<file path="src/rtl/mfp_mac_arr.sv">
// mfp_mac_arr: ArrL independent signed multiply-accumulate channels sharing
// one valid/ready handshake. Three pipeline stages:
//   stage 1: clamp operands, multiply, register product + valid/last
//   stage 2: per-channel accumulate (saturating or wrapping), sticky overflow
//   stage 3: round the finished accumulation to OutW bits, present result
//
// Handshake: a beat moves on a rising edge when in_valid & in_ready; a result
// leaves on a rising edge when out_valid & out_ready. The whole pipeline
// advances together on adv = en & ~(out_valid & ~out_ready). While adv is low,
// every register holds its value, so a stalled result stays stable.
module mfp_mac_arr #(
  parameter int ArrL     = 4,
  parameter int In1W     = 8,
  parameter int In2W     = 8,
  parameter int AccW     = 24,
  parameter int OutW     = 16,
  parameter bit isFloor  = 1'b1,
  parameter bit Saturate = 1'b1
) (
  input  logic                   clk,
  input  logic                   rst,
  input  logic                   en,
  input  logic                   in_valid,
  output logic                   in_ready,
  input  logic                   in_last,
  input  logic [In1W*ArrL-1:0]   In1Arr,
  input  logic [In2W*ArrL-1:0]   In2Arr,
  output logic                   out_valid,
  input  logic                   out_ready,
  output logic [OutW*ArrL-1:0]   OutArr,
  output logic [ArrL-1:0]        ovf
);

  localparam int PW  = In1W + In2W - 1;
  localparam int AW1 = AccW + 1;
  localparam logic signed [AccW-1:0] ACC_POS = {1'b0, {(AccW-1){1'b1}}};
  localparam logic signed [AccW-1:0] ACC_NEG = {1'b1, {(AccW-2){1'b0}}, 1'b1};

  // Clamping the most negative operand to its symmetric neighbour keeps the
  // product inside PW bits, so the PW-wide multiply below never truncates.
  function automatic logic signed [PW-1:0] mul_clamped(
    input logic [In1W-1:0] a,
    input logic [In2W-1:0] b
  );
    logic        [In1W-1:0] ac;
    logic        [In2W-1:0] bc;
    logic signed [PW-1:0]   ax;
    logic signed [PW-1:0]   bx;
    ac = a;
    if (a == {1'b1, {(In1W-1){1'b0}}}) ac[0] = 1'b1;
    bc = b;
    if (b == {1'b1, {(In2W-1){1'b0}}}) bc[0] = 1'b1;
    ax = {{(In2W-1){ac[In1W-1]}}, ac};
    bx = {{(In1W-1){bc[In2W-1]}}, bc};
    return ax * bx;
  endfunction

  logic adv;

  // stage 1 state
  logic                 s1_valid_q;
  logic                 s1_last_q;
  logic signed [PW-1:0] s1_prod_q [ArrL];
  logic signed [PW-1:0] prod_d    [ArrL];

  // stage 2 state
  logic                   s2_valid_q;
  logic                   s2_last_q;
  logic                   first_q;
  logic signed [AccW-1:0] acc_q     [ArrL];
  logic        [ArrL-1:0] sticky_q;
  logic signed [AccW:0]   sum_d     [ArrL];
  logic signed [AccW-1:0] acc_add_d [ArrL];
  logic signed [AccW-1:0] load_d    [ArrL];
  logic        [ArrL-1:0] add_ovf_d;

  // stage 3 state
  logic                         out_valid_q;
  logic [ArrL-1:0][OutW-1:0]    out_arr_q;
  logic [ArrL-1:0]              ovf_q;
  logic [ArrL-1:0][OutW-1:0]    round_d;

  assign adv       = en & ~(out_valid_q & ~out_ready);
  assign in_ready  = adv & ~rst;
  assign out_valid = out_valid_q;
  assign OutArr    = out_arr_q;
  assign ovf       = ovf_q;

  // Per-channel clamped products of the current input beat.
  always_comb begin
    for (int gi = 0; gi < ArrL; gi++) begin
      prod_d[gi] = mul_clamped(In1Arr[gi*In1W +: In1W], In2Arr[gi*In2W +: In2W]);
    end
  end

  // Stage 1: capture products with the beat's valid and last bits.
  always_ff @(posedge clk or posedge rst) begin
    if (rst) begin
      s1_valid_q <= 1'b0;
      s1_last_q  <= 1'b0;
      for (int gi = 0; gi < ArrL; gi++) s1_prod_q[gi] <= '0;
    end else if (adv) begin
      s1_valid_q <= in_valid;
      s1_last_q  <= in_last;
      for (int gi = 0; gi < ArrL; gi++) s1_prod_q[gi] <= prod_d[gi];
    end
  end

  // Accumulate candidates: one extra bit exposes overflow as a sign-bit split.
  always_comb begin
    for (int gi = 0; gi < ArrL; gi++) begin
      sum_d[gi]     = AW1'(acc_q[gi]) + AW1'(s1_prod_q[gi]);
      add_ovf_d[gi] = sum_d[gi][AccW] ^ sum_d[gi][AccW-1];
      if (add_ovf_d[gi] && Saturate) begin
        acc_add_d[gi] = sum_d[gi][AccW] ? ACC_NEG : ACC_POS;
      end else begin
        acc_add_d[gi] = sum_d[gi][AccW-1:0];
      end
      load_d[gi] = AccW'(s1_prod_q[gi]);
    end
  end

  // Stage 2: load on the first beat of a frame, accumulate otherwise;
  // bubbles leave accumulators, sticky flags and frame position untouched.
  always_ff @(posedge clk or posedge rst) begin
    if (rst) begin
      s2_valid_q <= 1'b0;
      s2_last_q  <= 1'b0;
      first_q    <= 1'b1;
      sticky_q   <= '0;
      for (int gi = 0; gi < ArrL; gi++) acc_q[gi] <= '0;
    end else if (adv) begin
      s2_valid_q <= s1_valid_q;
      s2_last_q  <= s1_valid_q & s1_last_q;
      if (s1_valid_q) begin
        first_q <= s1_last_q;
        for (int gi = 0; gi < ArrL; gi++) begin
          if (first_q) begin
            acc_q[gi]    <= load_d[gi];
            sticky_q[gi] <= 1'b0;
          end else begin
            acc_q[gi]    <= acc_add_d[gi];
            sticky_q[gi] <= sticky_q[gi] | add_ovf_d[gi];
          end
        end
      end
    end
  end

  // Output rounding: keep the top OutW bits of each accumulator.
  for (genvar gi = 0; gi < ArrL; gi++) begin : g_round
    if (OutW == AccW) begin : g_pass
      assign round_d[gi] = acc_q[gi];
    end else begin : g_cut
      logic [OutW-1:0] top;
      assign top = acc_q[gi][AccW-1 -: OutW];
      if (isFloor) begin : g_floor
        assign round_d[gi] = top;
      end else begin : g_half
        localparam logic [OutW-1:0] OUT_POS = {1'b0, {(OutW-1){1'b1}}};
        logic [OutW:0] inc;
        // Round-half-up; only the positive end can overflow.
        assign inc = {top[OutW-1], top} + {{OutW{1'b0}}, acc_q[gi][AccW-OutW-1]};
        assign round_d[gi] = (inc[OutW] != inc[OutW-1]) ?
                             (Saturate ? OUT_POS : inc[OutW-1:0]) : inc[OutW-1:0];
      end
    end
  end

  // Stage 3: publish a result when a frame's last beat leaves stage 2.
  always_ff @(posedge clk or posedge rst) begin
    if (rst) begin
      out_valid_q <= 1'b0;
      out_arr_q   <= '0;
      ovf_q       <= '0;
    end else if (adv) begin
      if (s2_valid_q && s2_last_q) begin
        out_valid_q <= 1'b1;
        out_arr_q   <= round_d;
        ovf_q       <= sticky_q;
      end else begin
        out_valid_q <= 1'b0;
      end
    end
  end

endmodule
</file>
<file path="config.mk">
export PLATFORM = ihp-sg13g2
export DESIGN_NAME = mfp_mac_arr
export DESIGN_NICKNAME = d
export VERILOG_FILES = /design/src/rtl/mfp_mac_arr.sv
export SDC_FILE = /design/constraint.sdc
export NUM_CORES = 1
export LEC_CHECK = 0
export BUFFER_PORTS_ARGS = -buffer_cell sg13g2_buf_4
export CAP_MARGIN = 20
export CORE_UTILIZATION = 60
export DETAILED_ROUTE_END_ITERATION = 10
export PLACE_DENSITY = 0.78
export SYNTH_ARGS = -nofsm -noshare
export SYNTH_HDL_FRONTEND = slang
export SYNTH_SLANG_ARGS = --single-unit
export TNS_END_PERCENT = 20
</file>
<file path="constraint.sdc">
create_clock -name clk -period 8.1 [get_ports clk]
set_clock_uncertainty 0.15 [all_clocks]
set_input_delay 1.215 -clock clk [delete_from_list [all_inputs] [get_ports clk]]
set_output_delay 1.215 -clock clk [all_outputs]
set_load 0.005 [all_outputs]
</file>
==> run metrics, run 1 <==
global-route wire length before repair 149.8 mm; Arr. time, crit path 4.35 ns; full die area 102200 µm²; share of cells above drive strength 1 5.200%; hold path depth 2; RR Endpoint acc_q[13]; Post-Syn Nets 4092; Req. time, crit path 8.08 ns; deepest clock path buffer count 3; Initial Util 61.17%; Synthesis Warnings 1; root buffer cell buf_16; RSZ-0062 raised after global routing false; #FFs+latches synth 234; synth top area cells dfrbpq_1 24%, xnor2_1 10%, nand2_1 8.1%; Final Hold Fails 0; slew margin rel. 78.01%; dominant synthesized flop cell dfrbpq_1; area leader, netlist dfrbpq_1; fin crit share 53.92%; initial antenna violation count 0; net count reported at finish 3992; critical path class in2reg; hpwl dp 72.60 mm; Synth Instances 4022; Tap Cells 0; GRT Resource Usage Total 11.48%; PostCTS Resize Cnt 0; pin count of the biggest net entering global routing 9; drt first pass iters 5; H-Tree Level Count 3; TritonCTS clock tree built; final wirelength 91.34 mm; Top delay family on crit path simple AND/OR/NAND/NOR gates; maxcap violations 0; CP max-delay cell nor4_1; Via Count 25450; Final Setup Violations 0; Reg2Reg Depth 17; Pwr Density 135.3 nW/µm²; status completed; DR WL/cell 23.28 µm; fill count 4420; highest clock rate 229.0 MHz; area grow syn2layout 2.090%; most frequent cells after synthesis 545 x nand2_1, 433 x o21ai_1, 346 x xnor2_1, 342 x buf_1, 327 x nor2_1; postcts setup bufs 0; largest stage delay on the critical path 0.46 ns; TritonCTS Buffers 39; Ports 140; Hold Crit Start OutArr[61]; I/O Buffers 139; reg2reg start load_d[0]; Clock Latency Late Sink 0.26 ns; die width 319.7 µm; die height 319.7 µm; type of destination of the critical path flop; number of global-route vias before repair 24720; Detail Route Antenna Nets 0; worst vdd ir 2898 µV; count leader, synth nand2_1; Netlist cell types 39; Max FO, Critical Path 8; Tot Pwr 0.006713 W; Iter 0 DRT Violations 1511; Buf/Inv on CP 1; # diodes 0; CP startpoint kind primary input; number of clock sinks 234; register area share after synthesis 23.58%; worst hold path endpoint OutArr[61]; critical-path cell list buf_4, nor4_1, and3_1, nor2_2, a21oi_1, xnor2_1, xnor2_1, xnor2_1, xor2_1, a221oi_1, o21ai_1, nand4_1, o21ai_1, a22oi_1, nor2_1, nor2_1, nor2_1, xor2_1, o21ai_1; drt via density 6.488; Reg2Reg Setup Slack 4.57 ns; Yosys top cell area share 23.58%; CTS Hold Buffers Added 0; gpl congestion 0.5030; Worst-Margin Slew 0.5513 ns; hold crit path type reg2reg; CTS clk-pin slew, worst paths 0.02 ns; Avg Inst Size Synth 12.09 µm²; cell area after synthesis 48620 µm²; DRC violations left 0; site row count 74; leakage power 2104 nW; gr ovfl total 0; Slew Limit Fails 0; core area 79490 µm²; Setup TNS Final 0 ns; minimum clock period 4.367 ns; max-fanout violation count 0
registers in the layout, summed over array words and instances, names as in the netlist:
register and cells:
sticky_q 4, load_d 60, ovf 4, s2_valid_q 1, s2_last_q 1, out_valid 1, acc_q 96, s1_last_q 1
first_q 1, OutArr 64, s1_valid_q 1
worst max path at each step:
stage,from,to,slack (ns),cells past startpoint
6_report,In2Arr[18],load_d[37],3.73,19
5_1_grt,In2Arr[10],load_d[62],3.46,21
4_1_cts,In2Arr[18],load_d[37],3.82,19
3_5_place_dp,In2Arr[18],load_d[37],3.55,19
3_3_place_gp,In2Arr[18],load_d[37],3.63,19
2_1_floorplan,rst,OutArr[0],2.57,1
kinds of logic (layout without fill, tap and decap cells):
| family | after synthesis | after routing | synth area share [%] |
|---|---|---|---|
| simple gates | 1638 | 1638 | 28.67 |
| compound gates | 911 | 911 | 18.74 |
| buf+inv | 670 | 571 | 11.27 |
| xor+xnor | 468 | 468 | 13.97 |
| flops | 234 | 234 | 23.58 |
| mux | 101 | 101 | 3.769 |
layer usage:
layer   routed length, µm  share of wire [%]  global-route usage (%)
Metal5                 25              0.027                       0
Metal4               4088                4.5                  0.3583
Metal3              39960                 44                   18.22
Metal2              47260                 52                   28.31
report_power, final:
part	internal (W)	switching, W
Combinational	0.00138	0.00158
Clock	0.000754	0.000360
Sequential	0.00225	0.000389
tightest hold or removal path, stage by stage, from the launching register on:
cell and delay [ns]:
dfrbpq_1 0.17, nand2_1 0.04, o21ai_1 0.04
cells in the final DEF (no fill, tap or decap), types with 77 or more instances in the layout:
cell type and instances:
a21oi_1 216, nand2b_1 94, a22oi_1 118, buf_1 244
o21ai_1 433, inv_1 142, dfrbpq_1 234, a21o_1 82
xor2_1 122, nand2_1 545, and2_1 101, xnor2_1 346
nor2_1 327, nor3_1 123, buf_4 139, mux2_1 101
or2_1 77, nand3_1 109
cell type report:
type	count	area [µm²]	share of cell area, %
Clock buffer	42	1905	3.838
Inverter	146	802.0	1.616
Multi-Input combinational cell	3118	31680	63.82
Sequential cell	234	11460	23.09
Timing Repair Buffer	383	3788	7.632
metrics by stage:
stage               hold WS, ns  instance area [µm²]  utilization [%]  cells  setup slack [ns]
floorplan                0.1113                48620                -   4022             2.569
global placement         0.1254                47730            60.05   3881             3.632
detailed placement       0.1327                47730            60.05   3881             3.546
CTS                      0.1395                49640            62.45   3923             3.816
global route             0.1552                49640            62.45   3923             3.457
finish                   0.1356                49640            62.45   3923             3.733
Note: power is estimated with default switching activity, not from simulation.
==> run 2, diff against run 1 <==
--- a/config.mk
+++ b/config.mk
@@ -5,11 +5,12 @@
 export SDC_FILE = /design/constraint.sdc
 export NUM_CORES = 1
 export LEC_CHECK = 0
+export ABC_AREA = 1
 export BUFFER_PORTS_ARGS = -buffer_cell sg13g2_buf_4
 export CAP_MARGIN = 20
-export CORE_UTILIZATION = 60
+export CORE_UTILIZATION = 58
 export DETAILED_ROUTE_END_ITERATION = 10
-export PLACE_DENSITY = 0.78
+export PLACE_DENSITY = 0.8
 export SYNTH_ARGS = -nofsm -noshare
 export SYNTH_HDL_FRONTEND = slang
 export SYNTH_SLANG_ARGS = --single-unit
==> constraint.sdc (replaced) <==
create_clock -name clk -period 3.7 [get_ports clk]
set_clock_uncertainty 0.15 [all_clocks]
set_input_delay 0.555 -clock clk [delete_from_list [all_inputs] [get_ports clk]]
set_output_delay 0.555 -clock clk [all_outputs]
set_load 0.005 [all_outputs]
==> run 2 against run 1 <==
  * Sequential power up 110%
  * Synthesized cell count down 5.1%
  * Final cell count up 1.9%
  * Design area down 4.1%
  * Setup slack worse by 3.3 ns
  * Combinational power rose to 2.7 times the previous value
  * Global-route usage down 1.2 points
  * Clock power up 120%
  * Critical path depth up 12
  * Via count down 11%
  * Critical path type unchanged
==> run metrics, run 2 <==
drt first pass iters 5; type of destination of the critical path flop; Layout Cells excl Fill 3998; RR Endpoint acc_q[81]; Initial Util 58.57%; Clk pwr share 15.1%; TritonCTS clock tree built; CTS Hold Buffers Added 0; die height 313.1 µm; PostCTS Resize Cnt 0; WL Metal4 1.992 mm; highest clock rate 308.2 MHz; #FFs+latches synth 234; hold crit path type reg2reg; drt via density 5.647; # diodes 0; root buffer cell buf_16; status completed; Comb power frac 50.0%; site row count 73; post-synthesis compound-gate area fraction 12.93%; fraction of power consumed by sequential logic 34.9%; max-fanout violation count 0; Detail Route Antenna Nets 0; switching share of power 36.27%; Arr. time, crit path 3.23 ns; Yosys top cell area share 25.56%; Final Setup Violations 0; I/O Buffers 139; Iter 0 DRT Violations 1023; Avg Inst Size Synth 11.75 µm²; Clock Latency Late Sink 0.25 ns; pin count of the biggest net entering global routing 9; Reg2Reg Setup Slack 0.47 ns; CP startpoint kind primary input; RSZ-0062 raised after global routing false; slew margin rel. 84.65%; most common cell after layout, fill and taps aside nand2_1; DR WL/cell 19.36 µm; CP dominant cell by count nand2_2; Ports 140; Slew Limit Fails 0; core area 76560 µm²; gpl congestion 0.5017; gr ovfl total 0; area grow syn2layout 6.187%; synth top area cells dfrbpq_1 26%, nand2_1 15%, xnor2_1 10%; area leader, netlist dfrbpq_1; Largest Register acc_q; final wirelength 77.41 mm; dominant synthesized flop cell dfrbpq_1; DRC violations left 0; die width 313.1 µm; cell area after synthesis 44840 µm²; postcts setup bufs 0; CTS clk-pin slew, worst paths 0.02 ns; Via Count 22580; worst vdd ir 13450 µV; minimum clock period 3.245 ns; mux cell area share after synthesis 1.254%; Int Pwr 0.01020 W; critical path class in2reg; number of clock sinks 234; Switch Pwr 0.005808 W; global-route wire length before repair 128.7 mm; H-Tree Level Count 3; Critical Path Sink load_d[62]; Netlist cell types 36; fin crit share 87.70%; max reg flops 96; Synth Instances 3816; register area share after synthesis 25.56%; net count reported at finish 4067; GRT Resource Usage Total 10.25%; post-synthesis simple-gate area fraction 33.55%; Pwr Density 336.3 nW/µm²; Reg2Reg Depth 25; largest stage delay on the critical path 0.21 ns; count leader, synth nand2_1; Post-Syn Nets 3886; Req. time, crit path 3.69 ns; hold path depth 2; number of global-route vias before repair 22470; Max FO, Critical Path 6; full die area 98000 µm²; deepest clock path buffer count 3; most frequent cells in the layout 921 x nand2_1, 414 x inv_1, 310 x xnor2_1, 269 x o21ai_1, 254 x nor2_1; hpwl dp 63.26 mm; largest family of logic cells by synthesized area simple AND/OR/NAND/NOR gates; Setup TNS Final 0 ns; placed cells 3956; TritonCTS Buffers 39; Final Hold Fails 0; crit path from In2Arr[14]; initial antenna violation count 0; most frequent cells after synthesis 921 x nand2_1, 415 x inv_1, 310 x xnor2_1, 269 x o21ai_1, 254 x nor2_1; CP max-delay cell o21ai_1; Metal3 routed WL 33.83 mm; Worst-Margin Slew 0.3849 ns; DRT Metal2 WL 41.59 mm; share of cells above drive strength 1 10.11%; leakage power 2051 nW; xor/xnor share of the synthesized area 15.41%; maxcap violations 0; Tap Cells 0; Synthesis Warnings 1; reg2reg start load_d[73]
==> run 2: cell count changes in the layout (fill, tap and decap cells not counted), sizes merged, moves of 47 or more <==
cell	before	now
nor2	330	280
and2	101	45
mux2	101	31
a21o	83	36
nor4	60	2
inv	146	440
a221oi	57	2
or2	77	8
nand3	109	178
nand2	547	1042
a21oi	220	274
o21ai	433	269
a22oi	118	21
nor3	126	39
==> run 2: power groups by stage <==
stage	logic, W	registers [W]	clock network [W]
after floorplan	0.00659	0.00535	0
after global placement	0.00773	0.00559	0
after detailed placement	0.00790	0.00561	0
after CTS	0.00797	0.00559	0.00244
after global routing	0.00896	0.00569	0.00253
final	0.00800	0.00558	0.00243
==> run 2: layout make-up <==
class | instances | area, µm²
fillers | 4305 | 28940
multi-input cells | 2944 | 28310
flip-flops and latches | 234 | 11460
repair buffers | 338 | 3462
inverters | 440 | 2471
clock buffers | 42 | 1905
==> run 2: worst min path at each step <==
| stage | from | to |
|---|---|---|
| finish | OutArr[60] | OutArr[60] |
| floorplan | s1_last_q | s1_last_q |
| global placement | OutArr[52] | OutArr[52] |
| detailed placement | s1_last_q | s1_last_q |
| global route | OutArr[60] | OutArr[60] |
| CTS | s1_last_q | s1_last_q |
==> run 2: metal layers <==
metal / share of wire (%) / vias to the layer above / global-route usage, %
Metal1: - / 12440 / -
Metal2: 54 / 9782 / 25.31
Metal3: 44 / 355 / 16.52
Metal4: 2.6 / 0 / 0.004331
Metal5: 0 / - / 0
==> run 2: cell families after synthesis <==
logic type                count (synthesis)
buffers and inverters                   638
DFF                                     234
muxes                                    31
xor gates and xnor gates                476
and+or+nand+nor                        1835
AOI/OAI and AO/OA                       602
==> run 2: worst max-delay path: cells and delay by family <==
family	cells	cell delay (ns)
AND/OR/NAND/NOR	22	1.61
AO/OA/AOI/OAI	3	0.48
buffers and inverters	4	0.31
XOR/XNOR	2	0.29
==> run 2: metrics by stage <==
step / hold WS [ns] / total power (W) / utilization (%) / worst slack (ns) / instance area, µm²
global route: 0.1522 / 0.01718 / 62.20 / 0.08353 / 47620
detailed placement: 0.1320 / 0.01351 / 59.71 / 0.2084 / 45710
finish: 0.1359 / 0.01601 / 62.20 / 0.4550 / 47620
global placement: 0.1314 / 0.01332 / 59.71 / 0.3545 / 45710
CTS: 0.1393 / 0.01600 / 62.20 / 0.4475 / 47620
floorplan: 0.1192 / 0.01194 / - / 0.6609 / 44840
==> run 3, diff against run 2 <==
--- a/config.mk
+++ b/config.mk
@@ -8,9 +8,11 @@
 export ABC_AREA = 1
 export BUFFER_PORTS_ARGS = -buffer_cell sg13g2_buf_4
 export CAP_MARGIN = 20
-export CORE_UTILIZATION = 58
+export CELL_PAD_IN_SITES_DETAIL_PLACEMENT = 0
+export CELL_PAD_IN_SITES_GLOBAL_PLACEMENT = 1
+export CORE_UTILIZATION = 44
 export DETAILED_ROUTE_END_ITERATION = 10
-export PLACE_DENSITY = 0.8
+export PLACE_DENSITY_LB_ADDON = 0.1
 export SYNTH_ARGS = -nofsm -noshare
 export SYNTH_HDL_FRONTEND = slang
 export SYNTH_SLANG_ARGS = --single-unit
==> run 3 against run 2 <==
  * Via count shrank 0.19%
  * Core utilization decreased by 15 points
  * Clock-buffer cell count stayed put
==> run metrics, run 3 (same netlist as run 2, synthesis figures left out) <==
max-fanout violation count 0; Slew Limit Fails 0; deepest clock path buffer count 3; final critical-path setup slack 0.4331 ns; core area 101200 µm²; global-route wire length before repair 140.2 mm; grt Metal2 use 20.23%; Final Setup Violations 0; Detail Route Antenna Nets 0; I/O Buffers 139; Worst-Margin Slew 0.6116 ns; GR peak layer Metal2; Tot Pwr 0.01606 W; GR Layer Usage Metal3 15.57%; slew margin rel. 75.61%; full die area 125500 µm²; Tap Cells 0; Max FO, Critical Path 8; Clock Latency Late Sink 0.26 ns; maxcap violations 0; CP startpoint kind flop; final wirelength 86.08 mm; CTS Hold Buffers Added 0; largest stage delay on the critical path 0.23 ns; most common cell after layout, fill and taps aside nand2_1; die width 354.2 µm; highest clock rate 306.1 MHz; H-Tree Level Count 3; initial antenna violation count 0; Final Hold Fails 0; area grow syn2layout 6.264%; pin count of the biggest net entering global routing 9; drt via density 5.631; net count reported at finish 4071; gpl congestion 0.5097; DP Worst Slack 0.1521 ns; max reg flops 96; fin crit share 88.29%; type of destination of the critical path flop; Iter 0 DRT Violations 874; Req. time, crit path 3.69 ns; RSZ-0062 raised after global routing false; hold crit path type reg2reg; number of global-route vias before repair 23100; GRT Metal4 Usage 0.04382%; worst vdd ir 25330 µV; most frequent cells in the layout 921 x nand2_1, 414 x inv_1, 310 x xnor2_1, 269 x o21ai_1, 254 x nor2_1; # diodes 0; TritonCTS clock tree built; TritonCTS Buffers 39; gr ovfl total 0; Via Count 22540; CP dominant cell by count nand2_1; Pwr Density 337.1 nW/µm²; DRC violations left 0; leakage power 3558 nW; die height 354.2 µm; CP max-delay cell dfrbpq_1; share of cells above drive strength 1 10.17%; status completed; Largest Register acc_q; Arr. time, crit path 3.25 ns; Setup TNS Final 0 ns; number of clock sinks 234; drt first pass iters 4; CTS clk-pin slew, worst paths 0.03 ns; critical path class reg2reg; Ports 140; DR WL/cell 21.51 µm; minimum clock period 3.267 ns; Initial Util 44.31%; hpwl dp 71.68 mm; site row count 84; root buffer cell buf_16; GRT Resource Usage Total 8.869%
[run 3: cell count changes in the layout (fill, tap and decap cells not counted), sizes merged]
cell,previous run,this run
buf,380,384
[run 3: stage by stage]
| step | std cells | hold WS (ns) | cell area [µm²] | utilization [%] |
|---|---|---|---|---|
| 5_1_grt | 4002 | 0.1599 | 47650 | 47.08 |
| 3_5_place_dp | 3960 | 0.1352 | 45740 | 45.20 |
| 2_1_floorplan | 3816 | 0.1192 | 44840 | - |
| 4_1_cts | 4002 | 0.1446 | 47650 | 47.08 |
| 6_report | 4002 | 0.1398 | 47650 | 47.08 |
| 3_3_place_gp | 3960 | 0.1321 | 45740 | 45.20 |
[run 3: what timing repair did]
item	in CTS	in global routing
setup buffers	0	0
resized for setup	0	1
endpoints found under the setup margin	0	1
[run 3: routing by layer]
layer   share of wire (%)  wire length, µm
Metal2                 51            43850
Metal3                 48            41160
Metal4                1.2             1046
Metal5              0.027               23
[run 3: final timing paths]
kind                                  from    endpoint  slack (ns)  cells past startpoint
worst max-delay path            load_d[49]   acc_q[53]        0.43                     30
min in group asynchronous              rst    acc_q[7]        0.61                      3
max in group asynchronous              rst  OutArr[23]        2.06                      6
worst min-delay path            OutArr[29]  OutArr[29]        0.14                      2
worst max register to register  load_d[49]   acc_q[53]        0.43                     30
worst min register to register  OutArr[29]  OutArr[29]        0.14                      2
[run 3: power by group]
part / internal [W] / total [W] / switching (W)
Combinational: 0.00357 / 0.00801 / 0.00443
Sequential: 0.00498 / 0.00561 / 0.000633
Clock: 0.00165 / 0.00245 / 0.000791
Total: 0.0102 / 0.0161 / 0.00586
[run 3: final cells by class]
| class | count | area (µm²) |
|---|---|---|
| timing repair buffer | 342 | 3496 |
| sequential | 234 | 11460 |
| fill | 6378 | 53550 |
| inverter | 440 | 2471 |
| multi-input combinational | 2944 | 28310 |
| clock buffer | 42 | 1905 |
[run 3: worst max-delay path: cells and delay by family (launching register included)]
family	cells	cell delay, ns
buf+inv	2	0.28
simple gates	18	1.30
flops	1	0.23
compound gates	10	1.21
